[src/rtl/matrix_pkg.sv]
// matrix_pkg: shared constants, error codes and parser state encoding for the matrix text parser
package matrix_pkg;
    localparam int MAX_DIM   = 5;
    localparam int MAX_ELEMS = 25;
    localparam logic [7:0] ASCII_0  = 8'h30;
    localparam logic [7:0] ASCII_9  = 8'h39;
    localparam logic [7:0] ASCII_SP = 8'h20;
    localparam logic [7:0] ASCII_CR = 8'h0d;
    localparam logic [7:0] ASCII_LF = 8'h0a;
    typedef enum logic [1:0] {ERR_NONE, ERR_DIM, ERR_OVF, ERR_CHAR} err_t;
    typedef enum logic [2:0] {S_IDLE, S_GET_ROW, S_GET_COL, S_GET_ELEM, S_WRITE, S_COMMIT} state_t;
endpackage

[src/rtl/matrix_input_parser_if.sv]
// matrix_input_parser_if: UART byte stream in, element write burst and commit out
interface matrix_input_parser_if #(
    parameter int DATA_WIDTH = 9
);
    logic [7:0]            rx_data;
    logic                  rx_valid;
    logic                  wr_en;
    logic                  wr_ready;
    logic [2:0]            wr_row;
    logic [2:0]            wr_col;
    logic [4:0]            wr_idx;
    logic [DATA_WIDTH-1:0] wr_data;
    logic                  commit;
    modport master (
        input  rx_data, rx_valid, wr_ready,
        output wr_en, wr_row, wr_col, wr_idx, wr_data, commit
    );
    modport slave (
        output rx_data, rx_valid, wr_ready,
        input  wr_en, wr_row, wr_col, wr_idx, wr_data, commit
    );
endinterface

[src/rtl/decimal_token_accumulator.sv]
// decimal_token_accumulator: running decimal value of one token with sticky, saturating overflow
module decimal_token_accumulator #(
    parameter int DATA_WIDTH = 9,
    parameter int ELEM_MAX   = 511
) (
    input  logic                  clk,
    input  logic                  rst,
    input  logic                  digit_i,
    input  logic                  clr_i,
    input  logic [3:0]            digit_val_i,
    output logic [DATA_WIDTH-1:0] acc_o,
    output logic                  ovf_o
);
    localparam int WW = DATA_WIDTH + 4;
    localparam logic [WW-1:0] LIMIT = WW'(ELEM_MAX);
    logic [DATA_WIDTH-1:0] acc_q, acc_d;
    logic                  ovf_q, ovf_d;
    logic [WW-1:0]         prod;
    always_comb begin
        prod  = {4'b0, acc_q} * WW'(10) + {{(WW-4){1'b0}}, digit_val_i};
        acc_d = clr_i ? '0 : !digit_i ? acc_q : prod > LIMIT ? DATA_WIDTH'(ELEM_MAX) : prod[DATA_WIDTH-1:0];
        ovf_d = !clr_i && (ovf_q || (digit_i && prod > LIMIT));
    end
    always_ff @(posedge clk) begin
        if (rst) begin
            acc_q <= '0;
            ovf_q <= 1'b0;
        end else begin
            acc_q <= acc_d;
            ovf_q <= ovf_d;
        end
    end
    assign acc_o = acc_q;
    assign ovf_o = ovf_q;
endmodule

[src/rtl/matrix_input_parser.sv]
// matrix_input_parser: parses "m n e0 .. e(m*n-1)" ASCII text, buffers and validates it,
// then bursts the elements out and commits only when the whole matrix was legal
module matrix_input_parser #(
    parameter int DATA_WIDTH = 9,
    parameter int MAX_DIM    = matrix_pkg::MAX_DIM,
    parameter int ELEM_MAX   = 511
) (
    input  logic                   clk,
    input  logic                   rst,
    input  logic                   start,
    output logic                   busy,
    output logic                   done,
    output logic                   err,
    output logic [1:0]             err_code,
    matrix_input_parser_if.master  bus
);
    import matrix_pkg::*;
    state_t                state_q, state_d;
    err_t                  code_q, code_d;
    logic [2:0]            rows_q, rows_d, cols_q, cols_d;
    logic [4:0]            cnt_q, cnt_d, idx_q, idx_d, total;
    logic                  err_q, err_d, tok_q, tok_d;
    logic [DATA_WIDTH-1:0] buf_q [MAX_ELEMS];
    logic [DATA_WIDTH-1:0] acc;
    logic                  ovf, in_get, is_digit, is_sep, bad_char, tok_end, dim_ok, store, wr_en;
    assign in_get   = state_q inside {S_GET_ROW, S_GET_COL, S_GET_ELEM};
    assign is_digit = bus.rx_data >= ASCII_0 && bus.rx_data <= ASCII_9;
    assign is_sep   = bus.rx_data inside {ASCII_SP, ASCII_CR, ASCII_LF};
    assign bad_char = in_get && bus.rx_valid && !is_digit && !is_sep;
    // a separator only ends a token when at least one digit preceded it
    assign tok_end  = in_get && bus.rx_valid && is_sep && tok_q;
    assign dim_ok   = !ovf && acc != '0 && acc <= DATA_WIDTH'(MAX_DIM);
    assign total    = {2'b0, rows_q} * {2'b0, cols_q};
    decimal_token_accumulator #(.DATA_WIDTH(DATA_WIDTH), .ELEM_MAX(ELEM_MAX)) u_acc (
        .clk         (clk),
        .rst         (rst),
        .digit_i     (in_get && bus.rx_valid && is_digit),
        .clr_i       (tok_end || state_q == S_IDLE),
        .digit_val_i (bus.rx_data[3:0]),
        .acc_o       (acc),
        .ovf_o       (ovf)
    );
    always_comb begin
        state_d = state_q;
        code_d  = code_q;
        rows_d  = rows_q;
        cols_d  = cols_q;
        cnt_d   = cnt_q;
        idx_d   = idx_q;
        err_d   = 1'b0;
        store   = 1'b0;
        tok_d   = in_get && (bus.rx_valid ? is_digit : tok_q);
        case (state_q)
            S_IDLE: if (start) begin
                state_d = S_GET_ROW;
                code_d  = ERR_NONE;
                cnt_d   = '0;
                idx_d   = '0;
            end
            S_GET_ROW, S_GET_COL: if (bad_char || (tok_end && !dim_ok)) begin
                state_d = S_IDLE;
                err_d   = 1'b1;
                code_d  = bad_char ? ERR_CHAR : ERR_DIM;
            end else if (tok_end) begin
                state_d = state_q == S_GET_ROW ? S_GET_COL : S_GET_ELEM;
                rows_d  = state_q == S_GET_ROW ? acc[2:0] : rows_q;
                cols_d  = state_q == S_GET_COL ? acc[2:0] : cols_q;
            end
            S_GET_ELEM: if (bad_char || (tok_end && ovf)) begin
                state_d = S_IDLE;
                err_d   = 1'b1;
                code_d  = bad_char ? ERR_CHAR : ERR_OVF;
            end else if (tok_end) begin
                store   = 1'b1;
                cnt_d   = cnt_q + 5'd1;
                state_d = cnt_d == total ? S_WRITE : S_GET_ELEM;
            end
            S_WRITE: if (bus.wr_ready) begin
                state_d = idx_q == total - 5'd1 ? S_COMMIT : S_WRITE;
                idx_d   = idx_q == total - 5'd1 ? idx_q : idx_q + 5'd1;
            end
            S_COMMIT: state_d = S_IDLE;
            default:  state_d = S_IDLE;
        endcase
    end
    always_ff @(posedge clk) begin
        if (rst) begin
            state_q <= S_IDLE;
            code_q  <= ERR_NONE;
            rows_q  <= '0;
            cols_q  <= '0;
            cnt_q   <= '0;
            idx_q   <= '0;
            err_q   <= 1'b0;
            tok_q   <= 1'b0;
        end else begin
            state_q <= state_d;
            code_q  <= code_d;
            rows_q  <= rows_d;
            cols_q  <= cols_d;
            cnt_q   <= cnt_d;
            idx_q   <= idx_d;
            err_q   <= err_d;
            tok_q   <= tok_d;
        end
    end
    always_ff @(posedge clk) begin
        if (store) buf_q[cnt_q] <= acc;
    end
    assign wr_en       = state_q == S_WRITE;
    assign busy        = state_q != S_IDLE;
    assign done        = state_q == S_COMMIT;
    assign err         = err_q;
    assign err_code    = code_q;
    assign bus.wr_en   = wr_en;
    assign bus.commit  = state_q == S_COMMIT;
    assign bus.wr_row  = rows_q;
    assign bus.wr_col  = cols_q;
    assign bus.wr_idx  = idx_q;
    assign bus.wr_data = wr_en ? buf_q[idx_q] : '0;
endmodule
[src/flat_wrapper.sv]
// flat-port wrapper written by rule: the top's interface ports become plain ports
module matrix_input_parser_flat import matrix_pkg::*;
#(
    parameter int DATA_WIDTH = 9,
    parameter int MAX_DIM    = matrix_pkg::MAX_DIM,
    parameter int ELEM_MAX   = 511
)
  (clk, rst, start, busy, done, err, err_code, bus_rx_data, bus_rx_valid, bus_wr_ready, bus_wr_en, bus_wr_row, bus_wr_col, bus_wr_idx, bus_wr_data, bus_commit);
  matrix_input_parser_if #(.DATA_WIDTH(DATA_WIDTH)) bus_i ();
  input  logic clk;
  input  logic rst;
  input  logic start;
  output logic busy;
  output logic done;
  output logic err;
  output logic [1:0] err_code;
  input wire logic [$bits(bus_i.rx_data)-1:0] bus_rx_data;
  input wire logic [$bits(bus_i.rx_valid)-1:0] bus_rx_valid;
  input wire logic [$bits(bus_i.wr_ready)-1:0] bus_wr_ready;
  output wire logic [$bits(bus_i.wr_en)-1:0] bus_wr_en;
  output wire logic [$bits(bus_i.wr_row)-1:0] bus_wr_row;
  output wire logic [$bits(bus_i.wr_col)-1:0] bus_wr_col;
  output wire logic [$bits(bus_i.wr_idx)-1:0] bus_wr_idx;
  output wire logic [$bits(bus_i.wr_data)-1:0] bus_wr_data;
  output wire logic [$bits(bus_i.commit)-1:0] bus_commit;
  assign bus_i.rx_data = bus_rx_data;
  assign bus_i.rx_valid = bus_rx_valid;
  assign bus_i.wr_ready = bus_wr_ready;
  assign bus_wr_en = bus_i.wr_en;
  assign bus_wr_row = bus_i.wr_row;
  assign bus_wr_col = bus_i.wr_col;
  assign bus_wr_idx = bus_i.wr_idx;
  assign bus_wr_data = bus_i.wr_data;
  assign bus_commit = bus_i.commit;
  matrix_input_parser #(.DATA_WIDTH(DATA_WIDTH), .MAX_DIM(MAX_DIM), .ELEM_MAX(ELEM_MAX)) u_core (.clk(clk), .rst(rst), .start(start), .busy(busy), .done(done), .err(err), .err_code(err_code), .bus(bus_i));
endmodule
[config.mk]
export PLATFORM = ihp-sg13g2
export DESIGN_NAME = matrix_input_parser_flat
export DESIGN_NICKNAME = d
export VERILOG_FILES = /design/src/rtl/matrix_pkg.sv /design/src/rtl/matrix_input_parser_if.sv /design/src/rtl/decimal_token_accumulator.sv /design/src/rtl/matrix_input_parser.sv /design/src/flat_wrapper.sv
export SDC_FILE = /design/constraint.sdc
export NUM_CORES = 1
export LEC_CHECK = 0
export ABC_CLOCK_PERIOD_IN_PS = 2100
export BUFFER_PORTS_ARGS = -buffer_cell sg13g2_buf_2
export CAP_MARGIN = 5
export CORE_ASPECT_RATIO = 1.1
export CORE_MARGIN = 25
export CORE_UTILIZATION = 60
export CTS_BUF_LIST = sg13g2_buf_4
export DETAILED_ROUTE_END_ITERATION = 10
export PLACE_DENSITY = 0.91
export SETUP_SLACK_MARGIN = 0.4
export SLEW_MARGIN = 20
export SYNTH_ARGS = -nofsm -noshare
export SYNTH_HDL_FRONTEND = slang
export SYNTH_SLANG_ARGS = --single-unit
[constraint.sdc]
create_clock -name clk -period 2.1 [get_ports clk]
set_input_delay 0.42 -clock clk [delete_from_list [all_inputs] [get_ports clk]]
set_output_delay 0.42 -clock clk [all_outputs]
set_load 0.1 [all_outputs]
==> results.toml <==
[sta]
fin_worst_skew_ns = 0.0345
finalSetupViolations = 9
finalCritPeriodShare_pct = 104
worst_pin_slew_ns = 0.403
drv_fanout = 0
drv_slew = 0
rsz0062_at_grt = "true"
hold_viol = 0
max_freq_mhz = 459
finalWorstSetupSlack_ns = -0.0773
period_needed_ns = 2.18
fin_setup_tns_ns = -0.336
hold_slack_ns = 0.225
max_slew_margin_pct = 83.9

[logic_synthesis]
synth_area_um2 = 25200
yosys.cell_types.count = 35
synth_seq_cells = 263
yosysSeqAreaShare_pct = 51.2
synthCells = 1177
syn_avg_cell_area_um2 = 21.4
yosys_warnings = 1

[clock_tree]
clkSinkCount = 263
cts_hold_buf = 0
cts_tree = "done"
htreeDepth = 3
clock_path_buffers = 3
clkTransAtPathRegs_ns = 0.05
clockRootBuffer = "buf_4"
numCtsBuffers = 52
clk_latency_ns = 0.41

[detailed_routing]
drt-total-wl_mm = 54.9
vias = 10900
first_iter_violations = 965
drt_pass1_iterations = 4
via_per_inst = 6.68
drc = 0
wl_per_cell_um = 33.8
ant_nets = 0

[setup_path]
critPathLaunchType = "register"
reg2reg_depth = 11
path_class = "register to output pin"
critical_path_arrival_ns = 1.76
required_ns = 1.68
endpoint_kind = "output pin"
path_max_fanout = 8

[floorplanning]
die_area_um2 = 64900
top_level_ports = 40
die_x_um = 245
die_h_um = 265
tapCellCount = 0
core_um2 = 41200
core.rowCount = 56
initial_core_util_pct = 61.2

[power]
power_frac_comb_pct = 3.0
vdd_ir_drop_max_uv = 4370
power_density_nw_per_um2 = 309
p_sw_share_pct = 15.6
power.clock.fraction_pct = 24.8
pwr-share-seq_pct = 72.3
total_power_w = 0.00936
internal_power_w = 0.00790
leakagePower_nw = 924
p_sw_w = 0.00146

[grt]
antenna_found_initial = 0
grt_util_all_layers_pct = 10.5
grt_pass1_wl_mm = 78.8
grt_pass1_vias = 10400
grt_max_degree = 9
overflow = 0

[placement]
place_area_um2 = 28200
port_buffers = 39
hpwl_mm = 35.3
gp_congestion = 0.501

[cells_and_area]
layout-area-overhead-vs-synth_pct = 20.4
diodes = 0
finish.instance_area_um2 = 30300
final_nets = 1608
final_layout_size_suffix_gt1_share_pct = 17.2

[outcome]
violations = "negative setup slack"
outcome = "finished, violations left"

[flow_run]
max-cap-violations = 0

[hold_path]
min_path_cells = 2
hold_path.class = "primary input to register"
-- timing repair --
action | CTS | global route
endpoints found under the setup margin | 185 | 228
pin swaps | 11 | 27
resized for setup | 57 | 89
setup buffers | 11 | 34
-- cells in the final DEF (no fill, tap or decap), types with 8 or more instances in the layout --
master | Yosys | final
nor3_1 | 12 | 11
or2_1 | 17 | 17
nor2b_1 | 42 | 27
nand2b_1 | 16 | 14
a21oi_2 | 0 | 14
buf_4 | 6 | 75
inv_2 | 0 | 11
a21oi_1 | 52 | 38
dfrbpq_2 | 0 | 18
buf_1 | 88 | 109
a21o_1 | 8 | 8
inv_1 | 20 | 34
nor2_1 | 69 | 49
nand2_1 | 57 | 54
buf_8 | 5 | 37
mux4_1 | 63 | 63
nand3b_1 | 9 | 9
nor2_2 | 2 | 22
tiehi | 1 | 263
and2_1 | 18 | 15
nand4_1 | 11 | 11
buf_16 | 0 | 15
dfrbpq_1 | 263 | 245
xnor2_1 | 19 | 19
o21ai_1 | 56 | 56
mux2_1 | 231 | 231
nor2b_2 | 1 | 16
a221oi_1 | 8 | 8
buf_2 | 32 | 54
nand3_1 | 27 | 27
-- state kept, by name, summed over array words and instances (netlist names), named ones only --
name,flops
u_core.bus.wr_col,3
u_core.tok_q,1
u_core.err_code,2
u_core.bus.wr_idx,5
u_core.u_acc.acc_o,9
u_core.buf_q,225
u_core.cnt_q,5
u_core.err,1
u_core.bus.wr_row,3
u_core.u_acc.ovf_o,1
u_core.state_q,3
-- power by group through the flow --
| stage | Clock [W] | Combinational, W | Sequential [W] |
|---|---|---|---|
| after CTS | 0.00226 | 0.000236 | 0.00677 |
| after global placement | 0 | 0.000221 | 0.00686 |
| after detailed placement | 0 | 0.000225 | 0.00686 |
| after global routing | 0.00250 | 0.000300 | 0.00675 |
| final | 0.00232 | 0.000278 | 0.00676 |
| after floorplan | 0 | 0.000168 | 0.00688 |
-- worst paths after layout --
path / from / endpoint / slack, ns
worst min-delay path: rst / u_core.bus.wr_row[0]$_SDFFE_PP0P_ / 0.23
worst max register to register: u_core.state_q[1]$_SDFFE_PP0P_ / u_core.buf_q[10][3]$_DFFE_PP_ / 0.37
worst max-delay path: register / bus_wr_data[8] / -0.08
worst min register to register: u_core.buf_q[4][2]$_DFFE_PP_ / u_core.buf_q[4][2]$_DFFE_PP_ / 0.29
-- metal layers --
layer / wire (um) / part of all wire, % / GRT usage [%] / up-vias
Metal1: - / - / - / 5043
Metal3: 20500 / 37 / 13.8 / 687
Metal4: 5630 / 10 / 1.35 / 8
Metal2: 28700 / 52 / 28.7 / 5113
Metal5: 36 / 0.066 / 0 / -
-- logic make-up (layout without fill, tap and decap cells) --
group	after synthesis	after routing	share of synthesized area (%)
AO/OA/AOI/OAI	131	131	5.06
other	1	263	0.0288
multiplexers	294	294	26.2
flip-flops	263	263	51.2
AND/OR/NAND/NOR	311	311	11.1
buffers and inverters	151	336	4.94
XOR/XNOR	26	26	1.50
-- critical path, cell delays in order (launching register included) --
cell and delay, ns:
dfrbpq_2 0.22, buf_16 0.10, buf_16 0.09, buf_8 0.07, mux4_1 0.22, nor2b_2 0.14
a21oi_2 0.04, o21ai_1 0.14, a21oi_2 0.11, nor2_2 0.12, buf_16 0.12
-- synth_stat cells, drive strengths merged --
| cell type | instances | area share (%) |
|---|---|---|
| a21o | 8 | 0.40 |
| a21oi | 52 | 1.9 |
| a221oi | 8 | 0.46 |
| a22oi | 7 | 0.30 |
| and2 | 18 | 0.65 |
| and3 | 5 | 0.25 |
| and4 | 5 | 0.29 |
| buf | 131 | 4.5 |
| dfrbpq | 263 | 51 |
| inv | 20 | 0.43 |
| mux2 | 231 | 17 |
| mux4 | 63 | 9.5 |
| nand2 | 59 | 1.7 |
| nand2b | 16 | 0.58 |
| nand3 | 27 | 0.97 |
| nand3b | 9 | 0.45 |
| nand4 | 11 | 0.48 |
| nor2 | 71 | 2.1 |
| nor2b | 43 | 1.6 |
| nor3 | 12 | 0.43 |
| nor4 | 6 | 0.35 |
| o21ai | 56 | 2.0 |
| or2 | 17 | 0.61 |
| or3 | 6 | 0.30 |
| or4 | 6 | 0.35 |
| tiehi | 1 | 0.029 |
| xnor2 | 19 | 1.1 |
| xor2 | 7 | 0.40 |
-- area by class of cell --
cell class / instances / area, um^2
multi-input combinational: 762 / 11300
clock inverter: 26 / 158
timing repair buffer: 233 / 3100
clock buffer: 57 / 827
sequential: 263 / 12900
tie: 263 / 1910
inverter: 20 / 118
fill: 1491 / 10800
-- per-stage QoR --
step | util [%] | cells | setup WS, ns
after floorplan | - | 1439 | 0.235
after global placement | 68.5 | 1496 | 0.0795
after detailed placement | 68.5 | 1496 | 0.0350
after CTS | 72.0 | 1590 | -0.0969
after global routing | 73.7 | 1624 | -0.201
final | 73.7 | 1624 | -0.0773
Note: power is estimated with default switching activity, not from simulation.
